## src/rtl/countdown_timer_if.sv

```systemverilog
// countdown_timer_if: preset/button inputs and time/status outputs of countdown_timer.
// BCD digit signals exist only when COUNTDOWN_BCD_EN is defined.
interface countdown_timer_if;
  logic       setTime;
  logic [5:0] setSeg;
  logic [5:0] setMin;
  logic       btn_start;
  logic       btn_pause;
  logic [5:0] curSeg;
  logic [5:0] curMin;
  logic       running;
  logic       done;
  logic       alarm;
`ifdef COUNTDOWN_BCD_EN
  logic [3:0] bcdMinT;
  logic [3:0] bcdMinU;
  logic [3:0] bcdSegT;
  logic [3:0] bcdSegU;

  modport master (
    output setTime, setSeg, setMin,
    output btn_start, btn_pause,
    input  curSeg, curMin,
    input  running, done, alarm,
    input  bcdMinT, bcdMinU,
    input  bcdSegT, bcdSegU
  );

  modport slave (
    input  setTime, setSeg, setMin,
    input  btn_start, btn_pause,
    output curSeg, curMin,
    output running, done, alarm,
    output bcdMinT, bcdMinU,
    output bcdSegT, bcdSegU
  );
`else
  modport master (
    output setTime, setSeg, setMin,
    output btn_start, btn_pause,
    input  curSeg, curMin,
    input  running, done, alarm
  );

  modport slave (
    input  setTime, setSeg, setMin,
    input  btn_start, btn_pause,
    output curSeg, curMin,
    output running, done, alarm
  );
`endif
endinterface

```

## src/rtl/countdown_timer.sv

```systemverilog
// countdown_timer: mm:ss countdown with 1 s prescaler, start/pause and alarm.
// COUNTDOWN_BCD_EN adds registered BCD digit outputs.
module countdown_timer #(
  parameter int TICK_DIV  = 50000000,
  parameter int ALARM_CYC = 8
) (
  input  logic          clk,
  input  logic          rst,
  countdown_timer_if.slave bus
);

  localparam logic [1:0] IDLE  = 2'd0;
  localparam logic [1:0] RUN   = 2'd1;
  localparam logic [1:0] PAUSE = 2'd2;
  localparam logic [1:0] DONE  = 2'd3;

  localparam int PW = (TICK_DIV > 1) ? $clog2(TICK_DIV) : 1;
  localparam int AW = (ALARM_CYC > 1) ? $clog2(ALARM_CYC) : 1;
  localparam logic [PW-1:0] PMAX = PW'(TICK_DIV - 1);
  localparam logic [AW-1:0] AMAX = AW'(ALARM_CYC - 1);

  logic [1:0]    state;
  logic [1:0]    state_n;
  logic [5:0]    cur_s;
  logic [5:0]    cur_m;
  logic [5:0]    dec_s;
  logic [5:0]    dec_m;
  logic [5:0]    pre_s;
  logic [5:0]    pre_m;
  logic          start_q;
  logic          pause_q;
  logic          start_p;
  logic          pause_p;
  logic [PW-1:0] pcnt;
  logic [AW-1:0] acnt;
  logic          pcnt_en;
  logic          tick;
  logic          dec_zero;
  logic          nonzero;
  logic          running_q;
  logic          done_q;
  logic          alarm_q;

  assign start_p = bus.btn_start & ~start_q;
  assign pause_p = bus.btn_pause & ~pause_q;
  assign pre_s   = (bus.setSeg > 6'd59) ? 6'd59 : bus.setSeg;
  assign pre_m   = (bus.setMin > 6'd59) ? 6'd59 : bus.setMin;
  assign nonzero = (cur_s != 6'd0) || (cur_m != 6'd0);

  // prescaler only advances in RUN, or in DONE while the alarm is timing out
  assign pcnt_en = (state == RUN) || ((state == DONE) && alarm_q);
  assign tick    = pcnt_en && (pcnt == PMAX);

  always_comb begin
    dec_s = cur_s;
    dec_m = cur_m;
    if (cur_s != 6'd0) begin
      dec_s = cur_s - 6'd1;
    end else if (cur_m != 6'd0) begin
      dec_s = 6'd59;
      dec_m = cur_m - 6'd1;
    end
  end

  assign dec_zero = (dec_s == 6'd0) && (dec_m == 6'd0);

  always_comb begin
    state_n = state;
    unique case (state)
      IDLE: begin
        if (!bus.setTime && start_p && nonzero)
          state_n = RUN;
      end
      RUN: begin
        if (bus.setTime)
          state_n = IDLE;
        else if (tick && dec_zero)
          state_n = DONE;
        else if (pause_p)
          state_n = PAUSE;
      end
      PAUSE: begin
        if (bus.setTime)
          state_n = IDLE;
        else if (start_p)
          state_n = RUN;
      end
      DONE: begin
        if (bus.setTime || start_p)
          state_n = IDLE;
      end
    endcase
  end

  always_ff @(posedge clk or posedge rst) begin
    if (rst) begin
      state     <= IDLE;
      cur_s     <= 6'd0;
      cur_m     <= 6'd0;
      start_q   <= 1'b0;
      pause_q   <= 1'b0;
      pcnt      <= '0;
      acnt      <= '0;
      running_q <= 1'b0;
      done_q    <= 1'b0;
      alarm_q   <= 1'b0;
    end else begin
      start_q   <= bus.btn_start;
      pause_q   <= bus.btn_pause;
      state     <= state_n;
      running_q <= (state_n == RUN);
      done_q    <= (state_n == DONE);

      if ((state == IDLE) && (state_n == RUN))
        pcnt <= '0;
      else if (pcnt_en)
        pcnt <= tick ? '0 : pcnt + 1'b1;

      if ((state == IDLE) && bus.setTime) begin
        cur_s <= pre_s;
        cur_m <= pre_m;
      end else if ((state == RUN) && !bus.setTime && tick) begin
        cur_s <= dec_s;
        cur_m <= dec_m;
      end

      if ((state != DONE) && (state_n == DONE)) begin
        alarm_q <= 1'b1;
        acnt    <= '0;
      end else if ((state == DONE) && (state_n != DONE)) begin
        alarm_q <= 1'b0;
      end else if ((state == DONE) && tick) begin
        acnt <= acnt + 1'b1;
        if (acnt == AMAX)
          alarm_q <= 1'b0;
      end
    end
  end

  assign bus.curSeg  = cur_s;
  assign bus.curMin  = cur_m;
  assign bus.running = running_q;
  assign bus.done    = done_q;
  assign bus.alarm   = alarm_q;

`ifdef COUNTDOWN_BCD_EN
  always_ff @(posedge clk or posedge rst) begin
    if (rst) begin
      bus.bcdMinT <= 4'd0;
      bus.bcdMinU <= 4'd0;
      bus.bcdSegT <= 4'd0;
      bus.bcdSegU <= 4'd0;
    end else begin
      bus.bcdMinT <= 4'(cur_m / 6'd10);
      bus.bcdMinU <= 4'(cur_m % 6'd10);
      bus.bcdSegT <= 4'(cur_s / 6'd10);
      bus.bcdSegU <= 4'(cur_s % 6'd10);
    end
  end
`endif

endmodule

```

## src/flat_wrapper.sv

```systemverilog
// flat-port wrapper written by rule: the top's interface ports become plain ports
module countdown_timer_flat 
#(
  parameter int TICK_DIV  = 50000000,
  parameter int ALARM_CYC = 8
)
  (clk, rst, bus_setTime, bus_setSeg, bus_setMin, bus_btn_start, bus_btn_pause, bus_curSeg, bus_curMin, bus_running, bus_done, bus_alarm);
  countdown_timer_if bus_i ();
  input  logic clk;
  input  logic rst;
  input wire logic [$bits(bus_i.setTime)-1:0] bus_setTime;
  input wire logic [$bits(bus_i.setSeg)-1:0] bus_setSeg;
  input wire logic [$bits(bus_i.setMin)-1:0] bus_setMin;
  input wire logic [$bits(bus_i.btn_start)-1:0] bus_btn_start;
  input wire logic [$bits(bus_i.btn_pause)-1:0] bus_btn_pause;
  output wire logic [$bits(bus_i.curSeg)-1:0] bus_curSeg;
  output wire logic [$bits(bus_i.curMin)-1:0] bus_curMin;
  output wire logic [$bits(bus_i.running)-1:0] bus_running;
  output wire logic [$bits(bus_i.done)-1:0] bus_done;
  output wire logic [$bits(bus_i.alarm)-1:0] bus_alarm;
  assign bus_i.setTime = bus_setTime;
  assign bus_i.setSeg = bus_setSeg;
  assign bus_i.setMin = bus_setMin;
  assign bus_i.btn_start = bus_btn_start;
  assign bus_i.btn_pause = bus_btn_pause;
  assign bus_curSeg = bus_i.curSeg;
  assign bus_curMin = bus_i.curMin;
  assign bus_running = bus_i.running;
  assign bus_done = bus_i.done;
  assign bus_alarm = bus_i.alarm;
  countdown_timer #(.TICK_DIV(TICK_DIV), .ALARM_CYC(ALARM_CYC)) u_core (.clk(clk), .rst(rst), .bus(bus_i));
endmodule
```

## config.mk

```make
export PLATFORM = ihp-sg13g2
export DESIGN_NAME = countdown_timer_flat
export DESIGN_NICKNAME = d
export VERILOG_FILES = /design/src/rtl/countdown_timer_if.sv /design/src/rtl/countdown_timer.sv /design/src/flat_wrapper.sv
export SDC_FILE = /design/constraint.sdc
export NUM_CORES = 1
export LEC_CHECK = 0
export ABC_AREA = 1
export BUFFER_PORTS_ARGS = -buffer_cell sg13g2_buf_2
export CAP_MARGIN = 20
export CORE_MARGIN = 20
export CORE_UTILIZATION = 50
export DETAILED_ROUTE_END_ITERATION = 7
export HOLD_SLACK_MARGIN = 0.05
export PLACE_DENSITY_LB_ADDON = 0.12
export SKIP_CTS_REPAIR_TIMING = 1
export SYNTH_ARGS = -nofsm -noshare
export SYNTH_HDL_FRONTEND = slang
export SYNTH_SLANG_ARGS = --single-unit
```

## constraint.sdc

```tcl
create_clock -name clk -period 2.3 [get_ports clk]
set_input_delay 0.23 -clock clk [delete_from_list [all_inputs] [get_ports clk]]
set_output_delay 0.23 -clock clk [all_outputs]
set_load 0.02 [all_outputs]
```

==> results of run 1 <==
[registers in the layout, indices dropped and copies added, names as in the netlist, 2 cells and up]
name	cells
u_core.acnt	3
u_core.bus.curMin	6
u_core.bus.curSeg	6
u_core.pcnt	26
u_core.state	2
[cell families (layout without fill, tap and decap cells)]
kind of cell / Yosys count / count (layout)
AND/OR/NAND/NOR: 205 / 205
flip-flops: 48 / 48
XOR/XNOR: 3 / 3
buffers and inverters: 64 / 114
AO/OA/AOI/OAI: 58 / 58
multiplexers: 1 / 1
[critical path, stage by stage, from the launching register on]
cell and delay (ps):
dfrbpq_1 240, nor2_2 130, nand3_1 180, nor3_2 250
nand3_1 170, nand2_1 70, nand2_2 50, nor2_1 70
nand3_1 140, nand2_1 80, nand2_1 70, nand2_2 70
nand3_1 110, nor2_1 70, nor2_1 50, nor2_2 40
[layout by cell type, fill, tap and decap left out, types with 4 or more instances in the layout]
master	count
nand2_1	69
inv_1	61
dfrbpq_1	48
nand4_1	9
a21oi_1	21
buf_4	9
nand3_1	24
buf_2	33
nor2b_1	7
nand2b_1	6
a221oi_1	6
buf_1	11
a22oi_1	6
nor2_2	4
nor4_1	4
nor2_1	50
o21ai_1	22
nor3_1	22
[cell type report]
cell class | count | area [um2] | share of cell area [%]
multi-input cells | 267 | 2360 | 42.5
clock buffers | 9 | 131 | 2.35
inverters | 61 | 332 | 5.98
repair buffers | 44 | 379 | 6.83
flip-flops and latches | 48 | 2350 | 42.3
[metal layers]
metal   vias up  GRT usage [%]  routed length, um
Metal4        0              0                 88
Metal2     1083           15.3               4610
Metal5        -              0                  0
Metal1     1391              -                  -
Metal3       26           10.8               4140
[how the worst max path moves through the flow]
stage | from | endpoint | slack (ps) | cells after the start
detailed placement | u_core.bus.curSeg[0] | u_core.acnt[2] | 440 | 15
CTS | u_core.bus.curSeg[0] | u_core.acnt[2] | 400 | 15
global placement | u_core.bus.curSeg[0] | u_core.acnt[2] | 470 | 15
global route | u_core.bus.curSeg[0] | u_core.acnt[2] | 190 | 15
floorplan | u_core.bus.curSeg[0] | u_core.acnt[2] | 690 | 15
finish | u_core.bus.curSeg[0] | u_core.acnt[2] | 400 | 15
[metrics by stage]
step                      utilization, %  cell area, um2  power (mW)
after global routing                58.6            5550        1.98
after floorplan                        -            5070        1.49
after CTS                           58.6            5550        1.91
final                               58.6            5550        1.89
after detailed placement            57.2            5420        1.59
after global placement              57.2            5420        1.58
[power groups by stage]
stage / Sequential [mW] / Clock (mW) / Combinational, mW
final: 1.28 / 0.323 / 0.290
after global routing: 1.29 / 0.365 / 0.326
after detailed placement: 1.30 / 0 / 0.291
after global placement: 1.29 / 0 / 0.289
after floorplan: 1.31 / 0 / 0.173
after CTS: 1.28 / 0.336 / 0.293
==> results.yml, run 1 <==
finish:
  drive_gt1_share_pct: 12.6
  fill_cells: 557
  syn2layout_area_growth_pct: 9.63
  nNetsFinal: 448
  n_antenna_cell: 0
  final_cells: 429
setup_path:
  worstPathRequired_ps: 2410
  r2r_start: "u_core.bus.curSeg[0]"
  rr_worst_depth: 15
  cp-start-kind: "flop"
  r2r_end: "u_core.acnt[2]"
  crit_path_end_kind: "flop"
  path_max_fanout: 8
  arrival_ps: 2020
  critPathKind: "reg2reg"
  rrSetupSlack_ps: 400
yosys:
  syn_avg_cell_area_um2: 13.4
  ys_seq_area_share_pct: 46.4
  ys.flop_type: "dfrbpq_1"
  synth.distinct_cells: 27
  synthXorXnorAreaFrac_pct: 0.860
  synth_mux_area_share_pct: 0.358
  yosysMostFrequentCell: "nand2_1"
  ys_seq_elements: 48
  post-synth-top-area-cell: "dfrbpq_1"
  synth_comb_area_leader: "simple AND/OR/NAND/NOR gates"
  syn_area_um2: 5070
  synth_compound_area_share_pct: 11.5
  syn_nets: 396
  synthTopCellsByArea: "dfrbpq_1, nand2_1, nor2_1, inv_1, nand3_1"
  synth_cells: 379
  synth_top_cell_area_share_pct: 46.4
  yosysWarnings: 1
  synthTopCellsByCount: "nand2_1, inv_1, nor2_1"
  synth-simple-area-share_pct: 33.8
global_route:
  grt_pass1_vias: 2549
  overflow: 0
  grt_max_degree: 9
  grt_pass1_wl_um: 14500
  grt.total_usage_pct: 6.39
  antenna_found_initial: 0
timing:
  min_period_ps: 1900
  relSlewSlack_pct: 85.5
  finalHoldViolCount: 0
  tightest_slew_ps: 364
  setup_violations: 0
  setup_slack_ps: 395
  fmax_mhz: 525
  drv_fanout: 0
  skew_ps: 8.83
  rsz0062_at_grt: "no"
  slew_violations: 0
  period_share_pct: 82.8
  fin_setup_tns_ps: 0
  hold_slack_ps: 96.1
pwr:
  pwr-share-comb_pct: 15.3
  p_leak_nw: 262
  switchingPower_uw: 405
  pwr_density_cell_nw_per_um2: 341
  p_int_mw: 1.49
  clock_power_share_pct: 17.0
  p_seq_share_pct: 67.6
  netSwitchingFraction_pct: 21.4
  vdd_drop_max_mv: 3.97
drt:
  num_vias: 2500
  wl_per_cell_um: 20.6
  postRouteAntennaNets: 0
  viasPerCell: 5.83
  first_iter_violations: 124
  drc: 0
  totalWireLength_um: 8840
  dr.pass1.iters: 4
placement:
  pre_cts_ws_ps: 439
  dp.cells: 420
  numPortBuffers: 31
  gp_congestion: 0.508
  hpwl_um: 7150
floorplan:
  row_count: 25
  initial_utilization_pct: 53.4
  dieArea_um2: 19800
  core_area_um2: 9480
  io_pins: 32
  die_w_um: 141
  die_y_um: 141
  nWellTaps: 0
cts:
  clock_latency_ps: 230
  cts.sinks: 48
  numCtsBuffers: 9
  root_buffer: "buf_4"
  cts_max_level: 3
  clk_pin_slew_worst_paths_ps: 50
  ctsLongestPathBuffers: 2
  cts_tree: "built"
worst_hold_path:
  min-delay-start: "bus_btn_start"
  min-delay-path-class: "in2reg"
  min_to: "u_core.start_q"
  whs_path_depth: 1
status:
  status: "finished, final reports clean"
flow_run:
  timing.max_cap.violations: 0
Power figures use the tool's default switching activity.
==> inputs of run 2 (changes only) <==
Clock period 2.3 ns to 1.9 ns, I/O delays scaled along.
==> run 2 against run 1 <==
  * Utilization up 1.6 points
  * First-iteration DRC count up 0.81%
  * Critical path depth up 2
  * Total power up 22%
  * Sequential cell count unchanged
  * Worst hold slack better by 46 ps
  * Fmax up 7.9%
  * Routed wire length up 2.5%
  * Clock power up 19%
  * Highest routed layer unchanged
==> results.yml, run 2 (synthesized netlist as in run 1, its figures left out) <==
status:
  status: "finished, final reports clean"
timing:
  period_share_pct: 92.9
  slew_violations: 0
  setup_violations: 0
  tightest_slew_ps: 373
  drv_fanout: 0
  min_period_ps: 1770
  fmax_mhz: 566
  finalHoldViolCount: 0
  skew_ps: 2.98
  relSlewSlack_pct: 85.1
  hold_slack_ps: 142
drt:
  drc: 0
  dr.pass1.iters: 4
  num_vias: 2667
  wl_metal3_um: 4220
  viasPerCell: 5.98
  metal4_wirelength_um: 216
  wl_per_cell_um: 20.3
  totalWireLength_um: 9070
  postRouteAntennaNets: 0
  metal2Wirelength_um: 4630
  first_iter_violations: 125
pwr:
  p_leak_nw: 256
  vdd_drop_max_mv: 5.22
  pwr_density_cell_nw_per_um2: 403
  finalPower_mw: 2.30
floorplan:
  nWellTaps: 0
  initial_utilization_pct: 53.4
  io_pins: 32
  die_y_um: 141
  dieArea_um2: 19800
  die_w_um: 141
  core_area_um2: 9480
  row_count: 25
setup_path:
  rrSetupSlack_ps: 130
  critPathKind: "reg2reg"
  rr_worst_depth: 17
  crit_path_end_kind: "flop"
  worstSetupEndpoint: "u_core.bus.alarm"
  critPathLaunch: "u_core.bus.curSeg[1]"
  arrival_ps: 1880
  path_max_fanout: 5
  worstPathRequired_ps: 2010
  r2r_end: "u_core.bus.alarm"
  r2r_start: "u_core.bus.curSeg[1]"
  cp-start-kind: "flop"
finish:
  final_common_cell: "nand2_1"
  syn2layout_area_growth_pct: 12.7
  nNetsFinal: 465
  drive_gt1_share_pct: 13.0
  largest_reg_flops: 26
  largest-register: "u_core.pcnt"
  final_util_pct: 60.2
  n_antenna_cell: 0
  most-common-layout-cells: "nand2_1, inv_1, nor2_1, dfrbpq_1, buf_2"
cts:
  ctsLongestPathBuffers: 2
  clk_pin_slew_worst_paths_ps: 50
  clock_latency_ps: 230
  cts_tree: "built"
  cts.sinks: 48
  numCtsBuffers: 9
  cts_max_level: 3
  root_buffer: "buf_4"
global_route:
  grt_pass1_vias: 2629
  grt_max_degree: 9
  antenna_found_initial: 0
  grt_pass1_wl_um: 14600
  grt.total_usage_pct: 6.47
  overflow: 0
worst_hold_path:
  min-delay-path-class: "in2reg"
  whs_path_depth: 3
placement:
  numPortBuffers: 31
  gp_congestion: 0.498
  hpwl_um: 7200
flow_run:
  timing.max_cap.violations: 0
==> run 2: changes by cell type in the layout (fill, tap and decap cells not counted) <==
cell / delta
nor3_2: +1
buf_2: +1
nor2_1: -1
buf_1: +14
dlygate4sd3_1: +2
nor3_1: -1
dfrbpq_1: -1
dfrbpq_2: +1
nor2_2: +1
==> run 2: cell type report <==
type / count / area [um2]
fillers: 524 / 3770
multi-input cells: 267 / 2370
flip-flops and latches: 48 / 2350
inverters: 61 / 332
repair buffers: 61 / 523
clock buffers: 9 / 131
==> run 2: worst min path at each step <==
| stage | start | end | slack, ps |
|---|---|---|---|
| finish | bus_setSeg[5] | u_core.bus.curSeg[5] | 140 |
| global route | bus_setSeg[3] | u_core.bus.curSeg[3] | 130 |
| CTS | bus_btn_start | u_core.start_q | 40 |
| detailed placement | u_core.pcnt[13] | u_core.pcnt[13] | 280 |
| global placement | u_core.pcnt[8] | u_core.pcnt[8] | 280 |
| floorplan | bus_btn_pause | u_core.pause_q | 220 |
==> run 2: worst max-delay path: stages (launching register included) <==
cell      delay [ps]
dfrbpq_2         200
nor2_2           100
nand3_1          200
nor3_2           130
buf_2            120
a21oi_1           50
nor2_1            90
nand2_1           70
nor2_1            80
nand3_1          120
nand2_1           70
nand2_1           60
nand2_2           70
nand2_1           80
nor2_1            80
nor2b_1           50
nand2_1           30
nand2_1           50
==> run 2: metal layers <==
layer | vias to the layer above | track usage [%] | part of all wire, %
Metal2 | 1191 | 15.4 | 51
Metal5 | - | 0 | 0
Metal1 | 1422 | - | -
Metal3 | 54 | 11.0 | 47
Metal4 | 0 | 0 | 2.4
==> run 2: per-stage QoR <==
stage,cells,setup TNS (ps),instance area (um2),worst slack [ps]
6_report,446,0,5710,134
5_1_grt,446,-90.1,5710,-27.0
4_1_cts,438,0,5620,60.9
3_5_place_dp,429,0,5490,73.0
3_3_place_gp,429,0,5490,98.9
2_1_floorplan,379,0,5070,295
==> run 2: power by group <==
part,switching (mW),internal (mW),total (mW)
combinational,0.229,0.139,0.368
clock,0.210,0.174,0.384
sequential,0.0508,1.50,1.55
total,0.490,1.81,2.30
